$ cat config.mk
export PLATFORM = asap7
export DESIGN_NAME = bird_motion
export DESIGN_NICKNAME = d
export VERILOG_FILES = /design/src/rtl/bird_pkg.sv /design/src/rtl/bird_motion_rise_edge.sv /design/src/rtl/bird_motion.sv
export SDC_FILE = /design/constraint.sdc
export NUM_CORES = 1
export LEC_CHECK = 0
export BUFFER_PORTS_ARGS = -buffer_cell BUFx2_ASAP7_75t_R
export CAP_MARGIN = 20
export CORE_MARGIN = 1.5
export CORE_UTILIZATION = 50
export CORNER = BC
export CTS_CLUSTER_SIZE = 12
export DETAILED_ROUTE_END_ITERATION = 7
export PLACE_DENSITY = 0.75
export SETUP_SLACK_MARGIN = 15.0
export SYNTH_ARGS = -nofsm -noshare
export SYNTH_HDL_FRONTEND = slang
export SYNTH_SLANG_ARGS = --single-unit
$ cat constraint.sdc
# times in ps, capacitances in fF
create_clock -name clk -period 180 [get_ports clk]
set_clock_uncertainty 20 [all_clocks]
set_input_delay 27 -clock clk [delete_from_list [all_inputs] [get_ports clk]]
set_output_delay 27 -clock clk [all_outputs]
set_load 2 [all_outputs]
$ cat src/rtl/bird_pkg.sv
// Shared types and default geometry for the bird vertical-motion controller.
package bird_pkg;

    typedef enum logic [1:0] {IDLE, FLY, DEAD} bird_state_t;

    localparam int ROWS_DEF       = 16;
    localparam int START_ROW_DEF  = 7;
    localparam int RISE_STEPS_DEF = 2;

endpackage

$ cat src/rtl/bird_motion_rise_edge.sv
// Rising-edge detector: one-cycle pulse on the first clock a level input is seen high.
module rise_edge (
    input  logic clk,
    input  logic reset,
    input  logic in,
    output logic pulse
);

    logic in_q;

    always_ff @(posedge clk or negedge reset) begin
        if (!reset) begin
            in_q <= 1'b0;
        end else begin
            in_q <= in;
        end
    end

    assign pulse = in & ~in_q;

endmodule

$ cat src/rtl/bird_motion.sv
// Bird row controller: flaps buy a few climbing steps, otherwise each game step falls one row.
module bird_motion
    import bird_pkg::*;
#(
    parameter int ROWS       = ROWS_DEF,
    parameter int START_ROW  = START_ROW_DEF,
    parameter int RISE_STEPS = RISE_STEPS_DEF
) (
    input  logic                    clk,
    input  logic                    reset,
    input  logic                    tick,
    input  logic                    flap,
    output logic [$clog2(ROWS)-1:0] row,
    output logic                    alive,
    output logic                    dead,
    output logic                    step
);

    localparam int ROW_W = $clog2(ROWS);
    localparam int CNT_W = $clog2(RISE_STEPS + 1);

    localparam logic [ROW_W-1:0] START_V  = ROW_W'(START_ROW);
    localparam logic [ROW_W-1:0] LAST_V   = ROW_W'(ROWS - 1);
    localparam logic [ROW_W-1:0] ROW_ONE  = ROW_W'(1);
    localparam logic [CNT_W-1:0] RELOAD_V = CNT_W'(RISE_STEPS);
    localparam logic [CNT_W-1:0] CNT_ONE  = CNT_W'(1);

    bird_state_t      state_q;
    logic [ROW_W-1:0] row_q;
    logic [CNT_W-1:0] rise_cnt_q;
    logic             alive_q;
    logic             dead_q;
    logic             step_q;
    logic             tick_rise;
    logic             flap_rise;

    rise_edge u_tick_edge (
        .clk   (clk),
        .reset (reset),
        .in    (tick),
        .pulse (tick_rise)
    );

    rise_edge u_flap_edge (
        .clk   (clk),
        .reset (reset),
        .in    (flap),
        .pulse (flap_rise)
    );

    // alive/dead are registered alongside the state so they never glitch or overlap.
    always_ff @(posedge clk or negedge reset) begin
        if (!reset) begin
            state_q    <= IDLE;
            row_q      <= START_V;
            rise_cnt_q <= '0;
            alive_q    <= 1'b0;
            dead_q     <= 1'b0;
            step_q     <= 1'b0;
        end else begin
            step_q <= 1'b0;
            case (state_q)
                IDLE: begin
                    row_q <= START_V;
                    if (flap_rise) begin
                        state_q    <= FLY;
                        rise_cnt_q <= RELOAD_V;
                        alive_q    <= 1'b1;
                    end
                end
                FLY: begin
                    if (tick_rise) begin
                        step_q <= 1'b1;
                        // A flap landing on the same step reloads before this step consumes one.
                        if (rise_cnt_q != '0 || flap_rise) begin
                            row_q      <= (row_q == '0) ? '0 : row_q - ROW_ONE;
                            rise_cnt_q <= flap_rise ? RELOAD_V - CNT_ONE
                                                    : rise_cnt_q - CNT_ONE;
                        end else if (row_q == LAST_V) begin
                            state_q <= DEAD;
                            alive_q <= 1'b0;
                            dead_q  <= 1'b1;
                        end else begin
                            row_q <= row_q + ROW_ONE;
                        end
                    end else if (flap_rise) begin
                        rise_cnt_q <= RELOAD_V;
                    end
                end
                DEAD: begin
                    if (flap_rise) begin
                        state_q    <= IDLE;
                        row_q      <= START_V;
                        rise_cnt_q <= '0;
                        dead_q     <= 1'b0;
                    end
                end
                default: begin
                    state_q <= IDLE;
                    alive_q <= 1'b0;
                    dead_q  <= 1'b0;
                end
            endcase
        end
    end

    assign row   = row_q;
    assign alive = alive_q;
    assign dead  = dead_q;
    assign step  = step_q;

endmodule

$ cat asap7_excerpts/config.mk
# From asap7/config.mk (excerpt)
# The design's config.mk overrides what is set with ?=.
export DONT_USE_CELLS          = *x1p*_ASAP7* *xp*_ASAP7*
export DONT_USE_CELLS          += SDF* ICG*
export PLACE_DENSITY ?= 0.60
export MIN_ROUTING_LAYER       ?= M2
export MIN_CLK_ROUTING_LAYER   ?= M4
export MAX_ROUTING_LAYER       ?= M7
$ cat asap7_excerpts/tech.lef
# From asap7/lef/asap7_tech_1x_201209.lef (excerpt)
LAYER M2
  TYPE ROUTING ;
  DIRECTION HORIZONTAL ;
  WIDTH 0.018 ;
  PITCH 0.045 0.036 ;
END M2
LAYER M3
  TYPE ROUTING ;
  DIRECTION VERTICAL ;
  PITCH 0.036 ;
  WIDTH 0.018 ;
END M3
LAYER M4
  TYPE ROUTING ;
  DIRECTION HORIZONTAL ;
  PITCH 0.048 ;
  WIDTH 0.024 ;
END M4
LAYER M5
  TYPE ROUTING ;
  DIRECTION VERTICAL ;
  PITCH 0.048 ;
  WIDTH 0.024 ;
END M5
LAYER M6
  TYPE ROUTING ;
  DIRECTION HORIZONTAL ;
  PITCH 0.064 ;
  WIDTH 0.032 ;
END M6
LAYER M7
  TYPE ROUTING ;
  DIRECTION VERTICAL ;
  PITCH 0.064 ;
  WIDTH 0.032 ;
  TYPE ROUTING ;
  DIRECTION VERTICAL ;
END M7
# From asap7/lef/asap7sc7p5t_28_R_1x_220121a.lef (excerpt)
SITE asap7sc7p5t
  CLASS CORE ;
  SIZE 0.054 BY 0.270 ;
END asap7sc7p5t
$ cat asap7_excerpts/setRC.tcl
# From asap7/setRC.tcl (excerpt)
# kohm/um and fF/um, for estimates until the routed wires are extracted.
set_layer_rc -layer M2 -resistance 4.62311E-02 -capacitance 1.84542E-01
set_layer_rc -layer M3 -resistance 3.63251E-02 -capacitance 1.53955E-01
set_layer_rc -layer M4 -resistance 2.03083E-02 -capacitance 1.89434E-01
set_layer_rc -layer M5 -resistance 1.93005E-02 -capacitance 1.71593E-01
set_layer_rc -layer M6 -resistance 1.18619E-02 -capacitance 1.76146E-01
set_layer_rc -layer M7 -resistance 1.25311E-02 -capacitance 1.47030E-01
set_wire_rc -signal -resistance 3.23151E-02 -capacitance 1.73323E-01
set_wire_rc -clock -resistance 5.13971E-02 -capacitance 1.44549E-01
$ cat asap7_excerpts/cells.lib
/* An excerpt, not the whole library; the values are those that the flow read. Cells: for some kinds
   of gate, the type with the most instances after synthesis (run 1). It also covers part of the
   worst setup path after synthesis (run 1). Some of that path's arcs have their delay table, with
   only the index points near the path's slews and loads. Where several tables fit an arc's edges,
   the slowest sets its delay; tables that set no delay on this path are left out. Units and nominal
   conditions, the same in each file, are given once. Everything else is left out. */
/* asap7/lib/NLDM/asap7sc7p5t_AO_RVT_FF_nldm_211120.lib.gz */
library (asap7sc7p5t_AO_RVT_FF_nldm_211120) {
  delay_model : table_lookup;
  capacitive_load_unit (1,ff);
  leakage_power_unit : "1pW";
  time_unit : "1ps";
  voltage_unit : "1V";
  nom_temperature : 0;
  nom_voltage : 0.77;
  operating_conditions (PVT_0P77V_0C) {
    process : 1;
    temperature : 0;
    voltage : 0.77;
  }
  lu_table_template (delay_template_7x7_x1) {
    variable_1 : input_net_transition;
    variable_2 : total_output_net_capacitance;
  }
  cell (AO21x1_ASAP7_75t_R) {
    area : 0.08748;
    leakage_power () {
      value : 82.0151;
    }
    pin (Y) {
      direction : output;
      function : "(A1 * A2) + (B)";
      timing () {
        related_pin : "B";
        timing_sense : positive_unate;
        timing_type : combinational;
        when : "(!A1 * A2)";
        cell_rise (delay_template_7x7_x1) {
          index_1 ("10, 20");
          index_2 ("0.72, 1.44");
          values ( \
            "11.8318, 13.9384", \
            "13.9533, 16.1035" \
          );
        }
      }
    }
    pin (A1) {
      direction : input;
      capacitance : 0.620008;
    }
    pin (A2) {
      direction : input;
      capacitance : 0.634173;
    }
    pin (B) {
      direction : input;
      capacitance : 0.634463;
    }
  }
}
/* asap7/lib/NLDM/asap7sc7p5t_INVBUF_RVT_FF_nldm_220122.lib.gz */
library (asap7sc7p5t_INVBUF_RVT_FF_nldm_211120) {
  lu_table_template (delay_template_7x7_x1) {
    variable_1 : input_net_transition;
    variable_2 : total_output_net_capacitance;
  }
  cell (BUFx6f_ASAP7_75t_R) {
    area : 0.1458;
    pin (Y) {
      direction : output;
      function : "A";
      timing () {
        related_pin : "A";
        timing_sense : positive_unate;
        timing_type : combinational;
        cell_fall (delay_template_7x7_x1) {
          index_1 ("10, 20");
          index_2 ("5.76, 11.52");
          values ( \
            "14.9841, 17.745", \
            "18.0847, 20.795" \
          );
        }
      }
    }
    pin (A) {
      direction : input;
      capacitance : 1.33316;
    }
  }
  cell (INVx1_ASAP7_75t_R) {
    area : 0.04374;
    leakage_power () {
      value : 32.6162;
    }
    pin (Y) {
      direction : output;
      function : "!A";
    }
    pin (A) {
      direction : input;
      capacitance : 0.683716;
    }
  }
}
/* asap7/lib/NLDM/asap7sc7p5t_OA_RVT_FF_nldm_211120.lib.gz */
library (asap7sc7p5t_OA_RVT_FF_nldm_211120) {
  lu_table_template (delay_template_7x7_x1) {
    variable_1 : input_net_transition;
    variable_2 : total_output_net_capacitance;
  }
  cell (OA21x2_ASAP7_75t_R) {
    area : 0.10206;
    pin (Y) {
      direction : output;
      function : "(A1 * B) + (A2 * B)";
      timing () {
        related_pin : "A2";
        timing_sense : positive_unate;
        timing_type : combinational;
        cell_rise (delay_template_7x7_x1) {
          index_1 ("5, 10");
          index_2 ("1.44, 2.88");
          values ( \
            "15.2143, 17.7537", \
            "16.5926, 19.1316" \
          );
        }
      }
    }
    pin (A1) {
      direction : input;
      capacitance : 0.618357;
    }
    pin (A2) {
      direction : input;
      capacitance : 0.64849;
    }
    pin (B) {
      direction : input;
      capacitance : 0.636321;
    }
  }
}
/* asap7/lib/NLDM/asap7sc7p5t_SIMPLE_RVT_FF_nldm_211120.lib.gz */
library (asap7sc7p5t_SIMPLE_RVT_FF_nldm_250407) {
  lu_table_template (delay_template_7x7) {
    variable_1 : input_net_transition;
    variable_2 : total_output_net_capacitance;
  }
  cell (NAND2x1_ASAP7_75t_R) {
    area : 0.08748;
    cell_leakage_power : 73.0228;
    leakage_power () {
      value : 73.0228;
    }
    pin (Y) {
      direction : output;
      function : "(!A) + (!B)";
      timing () {
        related_pin : "B";
        timing_sense : negative_unate;
        timing_type : combinational;
        cell_rise (delay_template_7x7) {
          index_1 ("10, 20");
          index_2 ("1.44, 2.88, 5.76");
          values ( \
            "9.91639, 13.8902, 21.6295", \
            "12.84, 17.2648, 25.0184" \
          );
        }
      }
    }
    pin (A) {
      direction : input;
      capacitance : 1.07898;
    }
    pin (B) {
      direction : input;
      capacitance : 1.08055;
    }
  }
  cell (OR3x1_ASAP7_75t_R) {
    area : 0.08748;
    pin (Y) {
      direction : output;
      function : "(A) + (B) + (C)";
      timing () {
        related_pin : "A";
        timing_sense : positive_unate;
        timing_type : combinational;
        cell_fall (delay_template_7x7) {
          index_1 ("5, 10");
          index_2 ("0.72, 1.44, 2.88");
          values ( \
            "17.9991, 20.5635, 24.8166", \
            "19.2306, 21.7854, 26.045" \
          );
        }
      }
    }
    pin (A) {
      direction : input;
      capacitance : 0.653695;
    }
    pin (B) {
      direction : input;
      capacitance : 0.613187;
    }
    pin (C) {
      direction : input;
      capacitance : 0.646268;
    }
  }
  cell (OR4x2_ASAP7_75t_R) {
    area : 0.11664;
    pin (Y) {
      direction : output;
      function : "(A) + (B) + (C) + (D)";
      timing () {
        related_pin : "D";
        timing_sense : positive_unate;
        timing_type : combinational;
        cell_fall (delay_template_7x7) {
          index_1 ("5, 10, 20");
          index_2 ("2.88, 5.76, 11.52");
          values ( \
            "34.883, 40.1276, 48.715", \
            "35.6892, 40.9294, 49.5161", \
            "37.1541, 42.398, 50.9912" \
          );
        }
      }
    }
    pin (A) {
      direction : input;
      capacitance : 0.656953;
    }
    pin (B) {
      direction : input;
      capacitance : 0.61397;
    }
    pin (C) {
      direction : input;
      capacitance : 0.611683;
    }
    pin (D) {
      direction : input;
      capacitance : 0.629715;
    }
  }
}
/* asap7/lib/NLDM/asap7sc7p5t_SEQ_RVT_FF_nldm_220123.lib */
library (asap7sc7p5t_SEQ_RVT_FF_nldm_220123) {
  lu_table_template (delay_template_7x7) {
    variable_1 : input_net_transition;
    variable_2 : total_output_net_capacitance;
  }
  cell (DFFASRHQNx1_ASAP7_75t_R) {
    area : 0.37908;
    leakage_power () {
      value : 190.671;
    }
    pin (QN) {
      direction : output;
      function : "IQN";
      timing () {
        related_pin : "CLK";
        timing_sense : non_unate;
        timing_type : rising_edge;
        cell_fall (delay_template_7x7) {
          index_1 ("5, 10");
          index_2 ("0.72, 1.44");
          values ( \
            "36.5224, 40.4407", \
            "38.0546, 41.9779" \
          );
        }
      }
    }
    pin (CLK) {
      direction : input;
      capacitance : 0.503152;
    }
    pin (D) {
      direction : input;
      capacitance : 0.623429;
    }
    pin (RESETN) {
      direction : input;
      capacitance : 0.802909;
    }
    pin (SETN) {
      direction : input;
      capacitance : 1.16446;
    }
    ff (IQN,IQNN) {
      clear : "!SETN";
      clocked_on : "CLK";
      next_state : "!D";
      preset : "!RESETN";
    }
  }
}
== Use of the excerpt's cells after synthesis (run 1) ==
{| class="wikitable"
|+ Instances and area
! cell type !! count !! total area (sq um)
|-
| DFFASRHQNx1 || 13 || 4.928
|-
| INVx1 || 13 || 0.569
|-
| AO21x1 || 9 || 0.787
|-
| NAND2x1 || 6 || 0.525
|-
| OA21x2 || 5 || 0.510
|-
| BUFx6f || 2 || 0.292
|-
| OR4x2 || 1 || 0.117
|-
| OR3x1 || 1 || 0.087
|-
| other types (15) || 31 || 3.426
|-
| total || 81 || 11.241
|}

== Slew, load and delay along the worst setup path after synthesis (run 1) ==
OpenSTA, ideal clock, no wires.

* Path type: register to register
* Launch clock arrival: 0.0 ps

{| class="wikitable"
|+ Arcs
! cell type !! timing arc !! edges !! input transition (ps) !! load capacitance (fF) !! arc delay (ps)
|-
| DFFASRHQNx1 || CLK->QN || rise->fall || 0.0 || 1.33 || 38.3
|-
| BUFx6f || A->Y || fall->fall || 18.3 || 7.02 || 18.2
|-
| OR3x1 || A->Y || fall->fall || 9.6 || 1.27 || 21.1
|-
| OR4x2 || D->Y || fall->fall || 11.8 || 4.35 || 38.6
|-
| NAND2x1 || B->Y || fall->rise || 19.8 || 1.87 || 14.1
|-
| AO21x1 || B->Y || rise->rise || 16.6 || 0.65 || 13.0
|-
| OA21x2 || A2->Y || rise->rise || 7.8 || 0.62 || 14.5
|}

* Data arrival time: 157.9 ps
* Required time: 145.4 ps
* Path slack: -12.5 ps

==> results.toml, run 1 <==
[sta]
slew-limit-headroom_pct = 86.3
finalHoldViolCount = 0
setup_viol = 7
worst_pin_slew_ps = 43.9
holdWs_ps = 0.168
period_share_pct = 104
min_period_ps = 187
slew_viol_final = 0
rsz0062_at_grt = "yes"
max_clock_freq_ghz = 5.36
finalWorstSetupSlack_ps = -6.68

[cells_and_area]
nFillCells = 101
multi_input_area_um2 = 5.48
register_area_um2 = 4.93
layout.nets = 140
drive_gt1_share_pct = 51.1
fin_area_um2 = 16.7
n_antenna_cell = 0
area_growth_pct = 48.1
fin_util_pct = 77.2

[synth]
synthTopCellsByArea = "DFFASRHQNx1, AO21x1, INVx1, NAND2x1, OA21x2"
ys_seq_elements = 13
yosys_warnings = 1
yosysTopAreaCell = "DFFASRHQNx1"
syn_inst = 81
synth_top_cell_area_share_pct = 43.8
seq_area_frac_synth_pct = 43.8
synth_area_per_cell_um2 = 0.139
syn_area_um2 = 11.2
synth_cell_types = 23

[clock_network]
clk_latency_ps = 31
cts-buffers-inserted = 3
h-tree-depth = 1
cts_tree = "done"
cts-root-buf = "BUFx2"
cts.reportedPaths.clkPinSlew_ps = 18
clock_path_buffers = 2
cts_sinks = 13

[power]
p_per_area_nw_per_um2 = 37600
max-vdd-ir-drop_v = 0.0115
cellLeakagePower_uw = 0.0102

[detailed_routing]
vias = 984
wl_um = 244
wire_per_inst_um = 1.44
drc = 0
dr.pass1.iters = 2
final_antenna_net_count = 0
via_per_inst = 5.82
drt-initial-drc-count = 10

[grt]
grt_max_degree = 14
overflow = 0
grtUsageTotal_pct = 5.03
grt_pass1_vias = 882
grt_pass1_wl_um = 384

[min_path]
holdCritPathClass = "input port to asynchronous set/reset pin"

[setup_path]
path_class = "register to register"
critPathSlowestCell = "DFFASRHQNx1"
cp.required_ps = 178
path_buf_inv = 1
crit_path_cell_trace = "OR3x1 -> OR4x2 -> BUFx6f -> NOR2x2 -> OA21x2"
critPathCaptureType = "register"
arrival_ps = 185
cp_slowest_stage_delay_ps = 46
critPathMaxFanout = 5
crit_path_start_kind = "register"
path_delay_family = "simple AND/OR/NAND/NOR gates"

[placed_design]
dpl.hpwl_um = 172
io_buffer_count = 10
postPlaceCellArea_um2 = 14.2
gp_congestion = 0.491

[floorplanning]
core_area_um2 = 21.6
die-area_um2 = 59.9
rows = 17
initial_core_util_pct = 52.1
die_h_um = 7.74
die_x_um = 7.74
ios = 11

[flow_run]
maxCapViolations = 0

[outcome]
status = "finished with violations"
failed_checks = "negative setup slack"
==> kinds of logic (layout without fill, tap and decap cells) <==
| kind of cell | count (synthesis) | count (layout) | synth area share, % |
|---|---|---|---|
| AO/OA/AOI/OAI | 29 | 29 | 28.9 |
| flip-flops | 13 | 13 | 43.8 |
| buffers and inverters | 16 | 58 | 8.30 |
| AND/OR/NAND/NOR | 22 | 22 | 18.5 |
| other | 1 | 13 | 0.389 |
==> layer usage <==
metal / vias up / global-route usage [%] / routed length (um)
M7: - / 0 / 0
M6: 0 / 0 / 0
M5: 0 / 1.99 / 6
M4: 16 / 1.68 / 23
M3: 66 / 10.3 / 127
M2: 525 / 10.4 / 86
M1: 377 / - / -
==> cell usage in the layout, fill, tap and decap left out, types with 4 or more instances in the layout <==
cell,Yosys,layout
AND3x1,5,5
AO21x1,9,9
AOI21x1,4,4
BUFx2,1,18
BUFx3,0,22
BUFx6f,2,5
DFFASRHQNx1,13,13
INVx1,13,8
NAND2x1,6,5
OA21x2,5,5
TIEHIx1,1,13
==> power breakdown <==
| group | leakage [uW] | internal [uW] | total (uW) | switching, uW |
|---|---|---|---|---|
| Sequential | 0.00156 | 148 | 170 | 22.7 |
| Combinational | 0.00842 | 209 | 390 | 182 |
| Clock | 0.000174 | 29.5 | 65.7 | 36.1 |
| Total | 0.0102 | 386 | 626 | 241 |
==> path summary, 6_finish.rpt <==
check / from / to / slack (ps) / cells past startpoint
max in group asynchronous: reset / row[2] / 114 / 3
min in group clk: tick / u_tick_edge.in_q / 12 / 4
worst max register to register: row[0] / dead / -7 / 5
worst min-delay path: reset / rise_cnt_q[1] / 0.2 / 3
worst min register to register: dead / dead / 29 / 2
worst max-delay path: row[0] / dead / -7 / 5
==> metrics by stage <==
stage	TNS [ps]	instances	worst slack (ps)	total power [uW]
after floorplan	-36.4	93	-12.4	395
after global placement	-5.03	146	-4.24	471
after detailed placement	-13.6	146	-4.75	473
after CTS	-13.8	164	-4.09	589
after global routing	-43.8	169	-8.62	645
final	-29.0	169	-6.68	626
==> sequential cells by signal (all words and copies together), names as in the netlist <==
signal and flops:
row 4, rise_cnt_q 2, state_q 2, alive 1, dead 1, step 1, u_flap_edge.in_q 1, u_tick_edge.in_q 1
==> final cells by class <==
type	count	share of cell area, %
multi-input combinational	51	32.9
tie	13	3.42
clock buffer	4	1.75
inverter	13	4.29
tap	34	5.95
sequential	13	29.6
timing repair buffer	41	22.1
==> tightest hold or removal path, delay by kind of cell <==
| kind | cells | cell delay (ps) |
|---|---|---|
| buf+inv | 3 | 47 |
==> repair_timing <==
action / 4_1_cts / 5_1_grt
pin swaps: 9 / 5
endpoints found under the setup margin: 13 / 14
setup buffers: 8 / 3
gates resized for setup: 9 / 11
hold buffers: 6 / 2
endpoints found under the hold margin: 16 / 2
==> cells in the mapped netlist (all sizes together) <==
| cell | n |
|---|---|
| AOI21 | 4 |
| AO22 | 2 |
| AOI211 | 2 |
| NAND2 | 6 |
| BUF | 3 |
| INV | 13 |
| OA21 | 5 |
| OR4 | 1 |
| OAI21 | 1 |
| OR3 | 2 |
| AND3 | 5 |
| AND2 | 3 |
| OA211 | 3 |
| AND4 | 4 |
| AO21 | 9 |
| TIEHI | 1 |
| AO32 | 1 |
| NOR2 | 1 |
| DFFASRHQN | 13 |
| OAI22 | 2 |
Note: power is estimated with default switching activity, not from simulation.
==> run 2: changes to the inputs <==
--- a/config.mk
+++ b/config.mk
@@ -10,7 +10,8 @@
 export CORE_MARGIN = 1.5
-export CORE_UTILIZATION = 50
+export CORE_UTILIZATION = 53
 export CORNER = BC
+export CTS_BUF_LIST = BUFx2_ASAP7_75t_R
 export CTS_CLUSTER_SIZE = 12
 export DETAILED_ROUTE_END_ITERATION = 7
-export PLACE_DENSITY = 0.75
+export PLACE_DENSITY = 0.78
 export SETUP_SLACK_MARGIN = 15.0
==> constraint.sdc (replaced) <==
# times in ps, capacitances in fF
create_clock -name clk -period 180 [get_ports clk]
set_clock_uncertainty 20 [all_clocks]
set_input_delay 9 -clock clk [delete_from_list [all_inputs] [get_ports clk]]
set_output_delay 9 -clock clk [all_outputs]
set_load 2 [all_outputs]
==> results.toml, run 2 (same netlist as run 1, synthesis figures left out) <==
[grt]
grt_util_m4_pct = 2.28
grt_pass1_wl_um = 399
grt_pass1_vias = 947
grtUsageTotal_pct = 5.33
busiest_layer = "M2"
grt_util_m2_pct = 10.8
use_m3_pct = 10.8
grt_max_degree = 14
overflow = 0

[floorplanning]
core_area_um2 = 19.8
die-area_um2 = 57.8
die_h_um = 7.61
initial_core_util_pct = 56.7
rows = 16
ios = 11
die_x_um = 7.61

[sta]
finalHoldViolCount = 0
max_clock_freq_ghz = 5.41
min_period_ps = 185
slew_viol_final = 0
slew-limit-headroom_pct = 85.9
worst_pin_slew_ps = 45.1
setup_viol = 7
holdWs_ps = 5.79
finalWorstSetupSlack_ps = -4.83
period_share_pct = 103
rsz0062_at_grt = "yes"

[clock_network]
cts-root-buf = "BUFx2"
cts.reportedPaths.clkPinSlew_ps = 18
clock_path_buffers = 2
clk_latency_ps = 31
cts_tree = "done"
cts-buffers-inserted = 3
cts_sinks = 13
h-tree-depth = 1

[outcome]
status = "finished with violations"
failed_checks = "negative setup slack"

[detailed_routing]
drc = 0
route.m3.wl_um = 126
wl_um = 249
wire_per_inst_um = 1.50
dr.pass1.iters = 4
drt-initial-drc-count = 31
final_antenna_net_count = 0
wl_m2_um = 77
vias = 986
dr_wl_m4_um = 37
via_per_inst = 5.94

[setup_path]
path_class = "register to register"
crit_path_start_kind = "register"
ff2ff_path_depth = 5
critPathMaxFanout = 5
arrival_ps = 183
cp.required_ps = 178
critPathCaptureType = "register"

[min_path]
holdCritPathClass = "input port to asynchronous set/reset pin"

[cells_and_area]
largest_register_ffs = 4
drive_gt1_share_pct = 48.5
layout.nets = 139
final_common_cell = "BUFx2"
nFillCells = 91
fin_area_um2 = 16.1
area_growth_pct = 43.2
n_antenna_cell = 0
mostFrequentLayoutCells = "BUFx2, BUFx3, DFFASRHQNx1, TIEHIx1, INVx1"

[power]
cellLeakagePower_uw = 0.00919
total_power_uw = 570
p_per_area_nw_per_um2 = 35400
max-vdd-ir-drop_v = 0.0112

[placed_design]
io_buffer_count = 10
gp_congestion = 0.478
postPlaceCellArea_um2 = 14.2
dpl.hpwl_um = 175

[flow_run]
maxCapViolations = 0
[run 2: cell types whose count changed in the layout (fill, tap and decap cells not counted)]
| cell | delta |
|---|---|
| BUFx6f | -4 |
| INVx3 | -2 |
| INVx4 | -1 |
| NAND2x2 | +1 |
| INVx1 | +4 |
| INVx2 | -1 |
| BUFx2 | +8 |
| BUFx3 | -5 |
| NAND2x1 | -1 |
[run 2: metal layers]
metal / vias to the layer above / share of wire (%)
M5: 0 / 3.2
M4: 13 / 15
M3: 92 / 51
M2: 506 / 31
M6: 0 / 0
M7: - / 0
M1: 375 / -
[run 2: timing repair]
action,in CTS,in global routing
pin swaps,10,2
hold endpoints to repair,19,0
hold buffers,12,0
setup endpoints to repair,9,10
setup buffers,4,2
gates resized for setup,3,1
[run 2: where the power goes]
group	internal, uW	total [uW]	switching, uW
Sequential	148	169	21.7
Clock	29.5	64.5	35.0
Combinational	167	336	169
Total	344	570	226
[run 2: worst paths after layout]
path	end	from	slack, ps
max	dead	row[0]	-5
min	step	reset	6
max reg2reg	dead	row[0]	-5
min reg2reg	dead	dead	30
max in group asynchronous	row[1]	reset	107
min in group clk	u_tick_edge.in_q	tick	8
[run 2: final cells by class]
type	count	area, um^2	share of cell area (%)
multi-input cells	51	5.54	34.4
repair buffers	40	3.24	20.1
flip-flops and latches	13	4.93	30.6
clock buffers	4	0.292	1.81
tie cells	13	0.569	3.53
inverters	13	0.598	3.71
well taps	32	0.933	5.80
[run 2: through the flow]
step / TNS, ps / util, % / std cells / setup WS (ps)
final: -19.5 / 81.2 / 166 / -4.83
after global routing: -40.2 / 81.2 / 166 / -7.47
after CTS: -4.11 / 80.0 / 164 / -2.48
after detailed placement: -3.98 / 71.4 / 144 / -3.02
after global placement: -1.70 / 71.4 / 144 / -1.70
after floorplan: -36.4 / - / 93 / -12.4
[run 2: worst max-delay path, stage by stage (launching register included)]
cell,delay [ps]
DFFASRHQNx1,44
OR3x1,25
OR4x2,39
BUFx6f,17
NOR2x2,8
OA21x2,17
